--- src/rtl/multdiv_pkg.sv ---
// multdiv_pkg: shared encodings and constants for the sequential multiply/divide unit.
package multdiv_pkg;

  localparam int WIDTH = 32;
  localparam int ITER  = 32;
  localparam int CNT_W = 6;

  localparam logic [31:0] INT_MIN = 32'h80000000;

  typedef enum logic [1:0] {
    ST_IDLE = 2'd0,
    ST_RUN  = 2'd1,
    ST_DONE = 2'd2
  } state_e;

  typedef enum logic {
    OP_MULT = 1'b0,
    OP_DIV  = 1'b1
  } op_e;

  // Two's-complement magnitude; INT_MIN maps onto itself, read as unsigned 2^31.
  function automatic logic [31:0] abs32(input logic [31:0] x);
    return x[31] ? (~x + 32'd1) : x;
  endfunction

endpackage

--- src/rtl/multdiv_addsub.sv ---
// multdiv_addsub: combinational add/sub shared by the Booth and restoring-divide steps.
// Subtraction inverts B and injects the carry-in; the carry-out is dropped.
module multdiv_addsub #(
  parameter int WIDTH = 32
) (
  input  logic [WIDTH-1:0] a_i,
  input  logic [WIDTH-1:0] b_i,
  input  logic             sub_i,
  output logic [WIDTH-1:0] sum_o,
  output logic             ovf_o
);

  logic [WIDTH-1:0] bEff;

  // Effective B operand, sum and signed overflow of the two effective operands.
  always_comb begin
    bEff  = sub_i ? ~b_i : b_i;
    sum_o = a_i + bEff + WIDTH'(sub_i);
    ovf_o = (a_i[WIDTH-1] == bEff[WIDTH-1]) && (sum_o[WIDTH-1] != a_i[WIDTH-1]);
  end

endmodule

--- src/rtl/multdiv_seq.sv ---
// multdiv_seq: 32-cycle signed multiply (radix-2 Booth) / divide (restoring) unit.
// Optional feature macro MULTDIV_REMAINDER_EN adds the data_remainder output.
module multdiv_seq
  import multdiv_pkg::*;
#(
  parameter int WIDTH = 32,
  parameter int ITER  = multdiv_pkg::ITER
) (
  input  logic             clock,
  input  logic             reset_n,
  input  logic [WIDTH-1:0] data_operandA,
  input  logic [WIDTH-1:0] data_operandB,
  input  logic             ctrl_MULT,
  input  logic             ctrl_DIV,
  output logic [WIDTH-1:0] data_result,
  output logic             data_exception,
  output logic             data_resultRDY,
  output logic             busy
`ifdef MULTDIV_REMAINDER_EN
  ,
  output logic [WIDTH-1:0] data_remainder
`endif
);

  state_e           state_q, state_d;
  op_e              op_q;
  logic [CNT_W-1:0] cnt_q;
  // opnd_q holds the multiplicand for MULT and |B| for DIV.
  logic [WIDTH-1:0] opnd_q;
  // phi_q/plo_q/qm1_q form the Booth register; plo_q doubles as dividend/quotient.
  logic [WIDTH-1:0] phi_q, plo_q;
  logic             qm1_q;
  logic [WIDTH-1:0] rem_q;
  logic             negQuot_q, divZero_q;
  logic [WIDTH-1:0] result_q;
  logic             exc_q;

  logic             startPulse, lastIter, isDiv;
  logic [1:0]       boothBits;
  logic [WIDTH-1:0] addA, addB, addSum;
  logic             addSub, addOvf;
  logic [WIDTH-1:0] multHi, multLo;
  logic             multExc;
  logic [WIDTH-1:0] divShift, divRem, divQuot, quotFix;
  logic             divBorrow, divExc;

  assign startPulse = ctrl_MULT | ctrl_DIV;
  assign lastIter   = (state_q == ST_RUN) && (cnt_q == CNT_W'(ITER - 1));
  assign isDiv      = (op_q == OP_DIV);
  assign boothBits  = {plo_q[0], qm1_q};
  assign divShift   = {rem_q[WIDTH-2:0], plo_q[WIDTH-1]};

  // Operand selection for the shared adder: Booth adds 0/+A/-A, divide trial-subtracts |B|.
  always_comb begin
    addA   = isDiv ? divShift : phi_q;
    addB   = '0;
    addSub = 1'b0;
    if (isDiv) begin
      addB   = opnd_q;
      addSub = 1'b1;
    end else if (boothBits == 2'b01) begin
      addB   = opnd_q;
    end else if (boothBits == 2'b10) begin
      addB   = opnd_q;
      addSub = 1'b1;
    end
  end

  multdiv_addsub #(.WIDTH(WIDTH)) u_addsub (
    .a_i   (addA),
    .b_i   (addB),
    .sub_i (addSub),
    .sum_o (addSum),
    .ovf_o (addOvf)
  );

  // Next iteration values; the Booth guard bit is the true 33-bit sign of the partial sum.
  always_comb begin
    multHi    = {addSum[WIDTH-1] ^ addOvf, addSum[WIDTH-1:1]};
    multLo    = {addSum[0], plo_q[WIDTH-1:1]};
    multExc   = (multHi != {WIDTH{multLo[WIDTH-1]}});
    divBorrow = ~rem_q[WIDTH-1] &
                ((~divShift[WIDTH-1] & opnd_q[WIDTH-1]) |
                 (~(divShift[WIDTH-1] ^ opnd_q[WIDTH-1]) & addSum[WIDTH-1]));
    divRem    = divBorrow ? divShift : addSum;
    divQuot   = {plo_q[WIDTH-2:0], ~divBorrow};
    quotFix   = negQuot_q ? (~divQuot + WIDTH'(1)) : divQuot;
    // A positive 2^31 magnitude only arises from INT_MIN / -1.
    divExc    = divZero_q | (divQuot[WIDTH-1] & ~negQuot_q);
  end

  // State register.
  always_ff @(posedge clock or negedge reset_n) begin
    if (!reset_n) state_q <= ST_IDLE;
    else          state_q <= state_d;
  end

  // Next-state logic; a start pulse restarts from any state.
  always_comb begin
    state_d = state_q;
    unique case (state_q)
      ST_IDLE: if (startPulse) state_d = ST_RUN;
      ST_RUN: begin
        if (startPulse)    state_d = ST_RUN;
        else if (lastIter) state_d = ST_DONE;
      end
      ST_DONE: state_d = startPulse ? ST_RUN : ST_IDLE;
      default: state_d = ST_IDLE;
    endcase
  end

  // Status outputs decoded from the state.
  always_comb begin
    busy           = (state_q == ST_RUN);
    data_resultRDY = (state_q == ST_DONE);
  end

  // Datapath: operand latch on start, one Booth or divide step per RUN cycle, result capture.
  always_ff @(posedge clock or negedge reset_n) begin
    if (!reset_n) begin
      op_q      <= OP_MULT;
      cnt_q     <= '0;
      opnd_q    <= '0;
      phi_q     <= '0;
      plo_q     <= '0;
      qm1_q     <= 1'b0;
      rem_q     <= '0;
      negQuot_q <= 1'b0;
      divZero_q <= 1'b0;
      result_q  <= '0;
      exc_q     <= 1'b0;
    end else if (startPulse) begin
      cnt_q     <= '0;
      phi_q     <= '0;
      qm1_q     <= 1'b0;
      rem_q     <= '0;
      negQuot_q <= data_operandA[WIDTH-1] ^ data_operandB[WIDTH-1];
      divZero_q <= (data_operandB == '0);
      if (ctrl_MULT) begin
        op_q   <= OP_MULT;
        opnd_q <= data_operandA;
        plo_q  <= data_operandB;
      end else begin
        op_q   <= OP_DIV;
        opnd_q <= abs32(data_operandB);
        plo_q  <= abs32(data_operandA);
      end
    end else if (state_q == ST_RUN) begin
      cnt_q <= cnt_q + CNT_W'(1);
      if (isDiv) begin
        rem_q <= divRem;
        plo_q <= divQuot;
      end else begin
        phi_q <= multHi;
        plo_q <= multLo;
        qm1_q <= plo_q[0];
      end
      if (lastIter) begin
        if (isDiv) begin
          result_q <= divZero_q ? '0 : quotFix;
          exc_q    <= divExc;
        end else begin
          result_q <= multLo;
          exc_q    <= multExc;
        end
      end
    end
  end

  assign data_result    = result_q;
  assign data_exception = exc_q;

`ifdef MULTDIV_REMAINDER_EN
  logic             negRem_q;
  logic [WIDTH-1:0] remOut_q;

  // Remainder sign follows the dividend; captured with the quotient, zero otherwise.
  always_ff @(posedge clock or negedge reset_n) begin
    if (!reset_n) begin
      negRem_q <= 1'b0;
      remOut_q <= '0;
    end else if (startPulse) begin
      negRem_q <= data_operandA[WIDTH-1];
    end else if (lastIter) begin
      if (isDiv && !divZero_q) remOut_q <= negRem_q ? (~divRem + WIDTH'(1)) : divRem;
      else                     remOut_q <= '0;
    end
  end

  assign data_remainder = remOut_q;
`endif

endmodule

--- config.mk ---
export PLATFORM = asap7
export DESIGN_NAME = multdiv_seq
export DESIGN_NICKNAME = d
export VERILOG_FILES = /design/src/rtl/multdiv_pkg.sv /design/src/rtl/multdiv_addsub.sv /design/src/rtl/multdiv_seq.sv
export SDC_FILE = /design/constraint.sdc
export NUM_CORES = 1
export LEC_CHECK = 0
export BUFFER_PORTS_ARGS = -buffer_cell BUFx4_ASAP7_75t_R
export CORE_MARGIN = 1
export CORE_UTILIZATION = 35
export CORNER = BC
export DETAILED_ROUTE_END_ITERATION = 8
export PLACE_DENSITY = 0.58
export RECOVER_POWER = 25
export SLEW_MARGIN = 30
export SYNTH_ARGS = -nofsm -noshare
export SYNTH_HDL_FRONTEND = slang
export SYNTH_SLANG_ARGS = --single-unit
--- constraint.sdc ---
# times in ps, capacitances in fF
create_clock -name clock -period 640 [get_ports clock]
set_clock_uncertainty 10 [all_clocks]
set_input_delay 128 -clock clock [delete_from_list [all_inputs] [get_ports clock]]
set_output_delay 128 -clock clock [all_outputs]
set_load 2 [all_outputs]
==> results.md, run 1 <==
- The number of sinks driven by the clock tree is approximately 170.
- The area of the core is slightly below 700 µm².
- The simple logic cell fraction of the synthesized area is a little over a fifth.
- The data arrival at the endpoint of the critical path is 603 ps.
- The critical path goes through INVx2 > BUFx6f > BUFx3 > AND2x2 > AO221x1 > AND4x1 > AND5x1 > AO22x1 > OA21x2 > XNOR2x2 > OA21x2 > BUFx3 > OR2x2 > OA21x2 > OAI22x1.
- For this run, the total global-route usage over all layers was measured as between 10% and 20%.
- In the routed layout, each cell is associated on average with a via count of between 8 and 9.
- For this run, the top clock speed supported by timing is ~1800 MHz.
- The routed wire length is a little under 7 mm.
- The final worst-path cycle share is about nine tenths.
- Summing all placed instances gives a cell area of approximately 260 µm².
- The post-synthesis sequential element count is 173.
- The congestion estimate from routability-driven global placement came to ~0.57.
- The average wire per standard cell is 3.01 µm.
- The launch point of the critical path is isDiv$_DFFE_PN0P_.
- After synthesis, the netlist uses 49 different library cells.
- The total of hold buffers inserted after clock tree synthesis is 0.
- In this run the horizontal extent of the chip is 28.3 µm.
- The die span in y is about 28 µm.
- The clock transition at the registers of the reported paths is around 15 ps.
- Summing the sequential cell areas from Yosys gives 27.1% of the chip area.
- The maximum number of pins on one net before global-route repair is 80.
- The clock latency reported for the late side of the worst-skew pair is between 60 and 70 ps.
- The initialized floorplan defines 97 standard-cell rows.
- The synthesized design devotes to its leading area cell type between 20% and 30% of total area.
- The pre-antenna-repair detailed-routing pass consisted of 5 iterations.
- Setup violations remaining at the end of the flow were counted as 0.
- The primary flip-flop cell chosen by synthesis mapping is DFFASRHQNx1.
- The flow ran to the end, and the final reports show no timing, DRC or antenna violations.
- The depth of the most critical reg-to-reg path is 15.
- The power per cell area is roughly 6100 nW/µm².
- Summing every instance area after synthesis gives between 200 and 250 µm².
- Data on the critical path is required at its endpoint by around 680 ps.
- The area fraction in compound gates after synthesis is 35.0%.
- The ratio of cells with drive above 1 in the final layout is roughly 36%.
- The setup slack of the worst register-to-register path is 73 ps.
- Across all setup checks in the final design, the least slack found is between 70 and 80 ps.
- For this run, the number of Yosys warnings is 1.
- Final hold analysis gives a worst-case slack of between 20 and 30 ps.
- Headroom to the max-slew limit came out at 11.8%.
- The worst register-to-register path begins at isDiv$_DFFE_PN0P_.
- Among all stages on the critical path, the largest delay is contributed by DFFASRHQNx1.
- The number of setup buffers added after CTS is 0.
- The type of the most critical hold path is reg2reg.
- Detailed routing inserted a total of just over 20k vias.
- The number of instances in the synthesized netlist is between 1.5k and 2k.
- The category of the most critical setup path is reg2reg.
- The number of global-route vias before repair came to approximately 17k.
- By area the synthesized netlist is led by DFFASRHQNx1 (27%), XNOR2x2 (5.8%), AO21x1 (5.5%).
- The tree is rooted in a BUFx8.
- The die covers around 800 µm².
- After routing the design area is around 270 µm².
- The clock period minus worst slack is roughly 570 ps.
- After legalization and detailed placement, the total HPWL measured between 5 and 6 mm.
- By count the netlist is led by DFFASRHQNx1 (173), INVx1 (173), AO21x1 (153), BUFx2 (139), OA21x2 (129).
- The count of routing violations after the opening detailed-route iteration is about 610.
- The worst slack after detailed placement is around 35 ps.
- Setup repair after global routing left no endpoint under its margin.
- The reported max-cap violation count is 0.
- TritonCTS built the clock tree.
- The detail route stage leaves a number of antenna-violating nets equal to 0.
- The startpoint identified for the worst hold timing path is phi_q[1]$_DFFE_PN0P_.
- The number of placed instances with taps included is approximately 2.3k.
- The antenna cell count is 0.
- The share of synthesized registers carrying an async set or reset is 100%.
- For this block, wires on M2 add up to approximately 2.7 mm.
- The post-detailed-route DRC marker count is 0.
- The slew at the pin closest to its max-slew limit is about 280 ps.
- The number of cells traversed by the worst hold path is 1.
- DFFASRHQNx1 takes more of the synthesized area than any other cell.
- Summed over all cells, the static leakage comes to approximately 150 nW.
- The finished layout holds approximately 2.3k standard cells, fillers aside.
- Relative to the synthesized area, the layout overhead comes to 10.7%.
- The starting utilization of the core area is roughly a third.
- Port buffering added around 100 buffers.
- The dominant combinational cell family by area after synthesis is compound AO/OA/AOI/OAI gates.
- The total count of max-transition violations in the final report was 0.
- The endpoint of the worst hold-timing path is phi_q[1]$_DFFE_PN0P_.
- The nature of the critical path endpoint is a register.
- The number of ports placed on the die boundary is 103.
- The parity-gate share of the synthesized area counting xor and xnor cells is under 10%.
- The H-tree depth reported by CTS is 4.
- For this run, the post-layout net count is 2121.
- For this run the aggregate overflow at the end of global routing stands at 0.
- The total negative slack is 0 ps.
- The cell occurring most often along the worst timing path is OA21x2.
- IR analysis of the VDD net gives a maximum drop of roughly 0.0025 V.
- The adder-cell area share of the yosys netlist is 0.440%.
- The wire length on M4 is roughly 680 µm.
- The first global-routing pass estimated between 10 and 15 mm of wire.
- The number of gates resized after cts is 0.
- The total count of hold-check failures in the final report is 0.
- Averaged over all synthesized cells, the footprint is around 0.13 µm².
- Of all nets on the critical path, the largest fanout is 34.
- The longest individual stage delay on the worst path is 60 ps.
- In this run the critical register-to-register path is captured at rem_q[3]$_DFFE_PN0P_.
- The category of the worst setup path launch point is a register.
- The routed design uses roughly 3.4 mm of M3 wire.
- The number of buffers created by CTS is 17.
- The longest clock path from root to sink contains 2 buffers.
==> worst max-delay path, delay by kind of cell, from the launching register on <==
kind	cells	cell delay (ps)
xor+xnor	1	37
buf+inv	4	145
compound gates	6	149
flops	1	60
simple gates	4	101
==> final cells by class <==
type / instances / area, µm²
clock buffers: 21 / 6.12
clock inverters: 11 / 2.71
fillers: 3323 / 419
inverters: 173 / 7.58
multi-input cells: 1384 / 158
flip-flops and latches: 173 / 65.6
well taps: 243 / 7.09
tie cells: 173 / 7.57
repair buffers: 129 / 13.0
==> report_power, final <==
group | leakage (nW) | switching [mW] | internal [mW] | total (mW)
combinational | 125 | 0.383 | 0.362 | 0.745
sequential | 18.8 | 0.0573 | 0.322 | 0.380
clock | 7.24 | 0.207 | 0.291 | 0.498
total | 151 | 0.647 | 0.975 | 1.62
==> metal layers <==
metal | track usage [%] | vias up | share of wire (%)
M7 | 0 | - | 0.029
M6 | 0 | 2 | 0
M5 | 1.91 | 2 | 2.2
M4 | 2.31 | 134 | 9.8
M3 | 20.9 | 1432 | 49
M2 | 24.8 | 11600 | 39
M1 | - | 7071 | -
==> registers in the layout (all words and copies together), names as in the netlist, 2 cells and up <==
| name | count |
|---|---|
| data_result | 32 |
| plo_q | 32 |
| cnt_q | 6 |
| opnd_q | 32 |
| phi_q | 32 |
| rem_q | 32 |
| state_q | 2 |
==> cell usage in the layout (no fill, tap or decap), types with 9 or more instances in the layout <==
cell type    Yosys  layout
BUFx16f          0      16
NAND2x1        102     102
AO221x1         82      82
OR2x2           32      32
BUFx3            2      20
TIEHIx1          1     173
OA21x2         129     129
OA211x2         82      82
AND4x1          39      39
OAI21x1         23      23
OAI22x1         60      60
AND2x2         122     122
OR4x1           26      26
BUFx4            0     101
OR3x1           99      99
AO21x1         153     153
DFFASRHQNx1    173     173
OR5x1           10      10
AND5x1          11      11
NAND3x1          9       9
XOR2x2          45      45
NOR2x1          24      24
INVx1          173     172
AO32x1          15      15
AOI21x1         48      48
AND3x1          59      59
AO22x1          21      21
AO222x2         28      28
AO31x2          12      12
XNOR2x2         88      88
==> stage by stage <==
step	power (mW)	utilization, %
global route	1.67	39.0
floorplan	1.01	-
global placement	1.12	37.7
CTS	1.62	39.0
finish	1.62	39.0
detailed placement	1.12	37.7
==> logic make-up (layout without fill, tap and decap cells) <==
family / count (synthesis) / count (layout)
AOI/OAI and AO/OA: 693 / 693
DFF: 173 / 173
buffers and inverters: 316 / 334
adders and majority gates: 7 / 7
xor gates and xnor gates: 135 / 135
and+or+nand+nor: 549 / 549
other: 1 / 173
==> worst max-delay path by stage <==
stage	endpoint	depth (start not counted)	slack, ps
finish	rem_q[3]$_DFFE_PN0P_	15	73
global route	rem_q[3]$_DFFE_PN0P_	15	65
CTS	rem_q[3]$_DFFE_PN0P_	15	85
detailed placement	opnd_q[30]$_DFFE_PN0P_	15	35
global placement	opnd_q[30]$_DFFE_PN0P_	15	36
floorplan	data_exception$_DFFE_PN0P_	25	61
Power figures use the tool's default switching activity.
==> run 2: changes to the inputs <==
--- a/config.mk
+++ b/config.mk
@@ -5,6 +5,7 @@
 export SDC_FILE = /design/constraint.sdc
 export NUM_CORES = 1
 export LEC_CHECK = 0
+export ABC_AREA = 1
 export BUFFER_PORTS_ARGS = -buffer_cell BUFx4_ASAP7_75t_R
 export CORE_MARGIN = 1
 export CORE_UTILIZATION = 35
==> constraint.sdc (replaced) <==
# times in ps, capacitances in fF
create_clock -name clock -period 570 [get_ports clock]
set_clock_uncertainty 10 [all_clocks]
set_input_delay 114 -clock clock [delete_from_list [all_inputs] [get_ports clock]]
set_output_delay 114 -clock clock [all_outputs]
set_load 2 [all_outputs]
==> run 2 against run 1 <==
Against the previous run:
- utilization grew 0.37 points
- final area rose by 3.0%
- clock-buffer cell count shrank 2
- first-iteration DRC count shrank 50%
- sequential power grew 5%
- critical path depth grew 6
- area after synthesis grew 2.0%
- combinational power is 13% higher
==> results.md, run 2 <==
- TritonCTS built the clock tree.
- The run finished with clean final reports.
- The sequential area share after synthesis is a little over a quarter.
- The routed design uses approximately 3.4 mm of M3 wire.
- For this configuration, the core starts out at a cell density of a little over a third.
- The standard-cell row count is 98.
- The final worst-path cycle share is between 80% and 90%.
- Cells with a size suffix above 1 make up between 15 and 20% of the layout.
- The nature of the critical path endpoint is a register.
- The clock latency reported for the late side of the worst-skew pair is just under 70 ps.
- The count of routing violations after the opening detailed-route iteration is between 300 and 400.
- In this design, the largest share of critical-path delay is due to simple AND/OR/NAND/NOR gates.
- For the finished layout, the period the worst path requires is between 500 and 600 ps.
- The cell occurring most often along the worst timing path is OAI21x1.
- Max-cap violations in this run came to 0.
- The largest single stage delay on the critical path is around 73 ps.
- The number of antenna diodes in the final layout is 0.
- The H-tree was split into 4 levels.
- Along the worst path, the maximum fanout reaches 50.
- For this run the aggregate overflow at the end of global routing stands at 0.
- The clock transition at the registers of the reported paths is about 17 ps.
- The total count of max-transition violations in the final report was 0.
- The total count of hold-check failures in the final report is 0.
- At the worst endpoint, the arrival time is about 550 ps.
- Input and output buffers added on the ports amount to roughly 100.
- The HPWL after detailed placement is 5.32 mm.
- The slew at the pin closest to its max-slew limit is roughly 230 ps.
- The number of instances in the synthesized netlist is ~2.1k.
- Yosys attributes the largest share of cell area to DFFASRHQNx1 (27%), NAND2x1 (9.9%), NOR2x1 (8.1%).
- The number of hold buffers added after CTS was 0.
- The top-area cell type share of the netlist area is between 20% and 30%.
- Setup repair after global routing left no endpoint under its margin.
- The number of gates resized after cts is 0.
- The number of setup violations in the final report is 0.
- The post-synthesis sequential element count is approximately 170.
- Measured along the x axis, the die boundary spans between 20 and 30 µm.
- The library cell used most frequently in the layout, excluding fill and tap cells, is INVx1.
- In the final timing run, aggregate negative setup slack is 0 ps.
- In this run the remaining antenna-violating nets after routing total 0.
- In this run the count of I/O pins placed on the die edge is about 100.
- The post-CTS setup repair buffer count is 0.
- The average wire per standard cell is roughly 2.7 µm.
- The number of vias after detailed routing is 19.7k.
- The area of the die is approximately 820 µm².
- The category of the worst setup path launch point is a register.
- The worst slack after detailed placement is 74.4 ps.
- The area of the core is between 700 and 800 µm².
- The relative slew slack is between 20% and 30%.
- The routed design uses 653 µm of M4 wire.
- For this design the ratio of total power to cell area is 6480 nW/µm².
- The critical path is of the reg2reg type.
- The clock passes through at most 2 buffers.
- Before antenna repair, the detailed router went through 4 iterations.
- The weighted congestion reported at the end of routability-driven placement is ~0.60.
- The global-route total usage across every layer is between 10% and 20%.
- The most area-hungry cell type in the Yosys netlist is DFFASRHQNx1.
- The library cells used most frequently in the layout, excluding fill and tap cells, are INVx1 (329), NAND2x1 (277), NOR2x1 (228).
- Hold timing on the final database bottoms out at a slack of 29.0 ps.
- The share of synthesized registers carrying an async set or reset is 100%.
- For this run, the leading register cell type out of synthesis is DFFASRHQNx1.
- The mapped cell area is ~250 µm².
- For this run, the top clock speed supported by timing is ~2000 MHz.
- The min-delay analysis places its worst path in the category reg2reg.
- The required time at the endpoint of the critical path is 609 ps.
- The number of vias per cell is about 7.6.
- At the end of the flow the core is filled with cells to 39.4%.
- The wire length on M2 is roughly 2.7 mm.
- The critical path goes through BUFx24 > NAND2x1 > OAI21x1 > INVx1 > OAI21x1 > NAND2x1 > NOR2x1 > NAND2x1 > NOR2x1 > OAI21x1 > AOI21x1 > NOR3x1 > OAI21x1 > BUFx3 > NAND3x1 > OAI21x1 > NAND3x1 > NOR2x1 > AOI21x1 > NAND2x1 > AOI21x1.
- The maximum number of pins on one net before global-route repair is between 80 and 90.
- Measured along the y axis, the die boundary spans between 20 and 30 µm.
- The post-detailed-route DRC marker count is 0.
- Compared with the post-synthesis result, the final layout area differs by 11.9%.
- Setup slack closes at 60.6 ps.
- The number of buffers created by CTS is 17.
- The number of buffers and inverters on the critical path is 3.
- For this design, the sink count on the clock tree is roughly 170.
- In this run the static leakage power is between 150 and 200 nW.
- The commonest cells after synthesis are INVx1 (329), NAND2x1 (278), NOR2x1 (228), DFFASRHQNx1 (173), OAI21x1 (171).
- The final net count is between 2k and 2.5k.
- For this run, the number of Yosys warnings is 1.
- A synthesized cell averages roughly 0.12 µm².
- The routed wire length is roughly 7 mm.
- The cell chosen for the clock root is BUFx8.
- The wire length of the first global-routing pass is about 10 mm.
- The cell with the most instances after synthesis is INVx1.
- The worst supply voltage drop on vdd is approximately 0.0027 V.
- The number of global-route vias before repair is 17.7k.
- The number of unique standard cell types used by synthesis is 39.
- The slowest cell on the critical path is DFFASRHQNx1.
[run 2: cell types whose count changed after synthesis, moves of 80 or more]
cell,change
NOR2x1,+204
NAND2x1,+176
INVx1,+156
OAI21x1,+148
OR3x1,-99
OA21x2,-80
[run 2: layer usage]
layer,GRT usage (%),share of wire [%],vias to the layer above
M1,-,-,7189
M3,20.7,50,1196
M6,0,0,0
M2,24.1,39,11200
M7,0,0,-
M4,2.60,9.4,117
M5,1.80,1.9,0
[run 2: cell type report]
| type | instances | area (µm²) |
|---|---|---|
| Multi-Input combinational cell | 1479 | 159 |
| Tie cell | 173 | 7.57 |
| Clock inverter | 13 | 2.71 |
| Sequential cell | 173 | 65.6 |
| Tap cell | 246 | 7.17 |
| Fill cell | 3605 | 425 |
| Clock buffer | 19 | 5.72 |
| Timing Repair Buffer | 135 | 14.1 |
| Inverter | 335 | 14.8 |
[run 2: report_power, final]
| group | total (mW) | leakage (nW) | internal [mW] | switching [mW] |
|---|---|---|---|---|
| registers | 0.399 | 18.8 | 0.353 | 0.0459 |
| clock network | 0.545 | 6.91 | 0.309 | 0.237 |
| logic | 0.845 | 126 | 0.333 | 0.512 |
| total | 1.79 | 151 | 0.995 | 0.795 |
[run 2: cells by family (layout without fill, tap and decap cells)]
group	Yosys count	count (layout)	synth area share, %
DFF	173	173	26.6
and+or+nand+nor	743	743	28.3
other	1	173	0.0177
xor gates and xnor gates	94	94	6.11
buffers and inverters	436	502	9.21
AOI/OAI and AO/OA	640	640	29.6
adders and majority gates	2	2	0.165
[run 2: worst paths after layout]
| kind | slack [ps] | from | depth (start not counted) | to |
|---|---|---|---|---|
| setup / recovery | 61 | isDiv$_DFFE_PN0P_ | 21 | data_result[30]$_DFFE_PN0P_ |
| hold / removal | 29 | cnt_q[5]$_DFFE_PN0P_ | 1 | cnt_q[5]$_DFFE_PN0P_ |
| setup reg to reg | 61 | isDiv$_DFFE_PN0P_ | 21 | data_result[30]$_DFFE_PN0P_ |
| hold reg to reg | 29 | cnt_q[5]$_DFFE_PN0P_ | 1 | cnt_q[5]$_DFFE_PN0P_ |
| max in group asynchronous | 307 | reset_n | 3 | opnd_q[21]$_DFFE_PN0P_ |
| min in group asynchronous | 52 | reset_n | 1 | phi_q[9]$_DFFE_PN0P_ |
[run 2: stage by stage]
| stage | power [mW] | area (µm²) | std cells |
|---|---|---|---|
| 3_3_place_gp | 1.24 | 268 | 2540 |
| 2_1_floorplan | 1.12 | 254 | 2261 |
| 5_1_grt | 1.85 | 276 | 2573 |
| 4_1_cts | 1.79 | 276 | 2572 |
| 6_report | 1.79 | 276 | 2573 |
| 3_5_place_dp | 1.24 | 268 | 2540 |
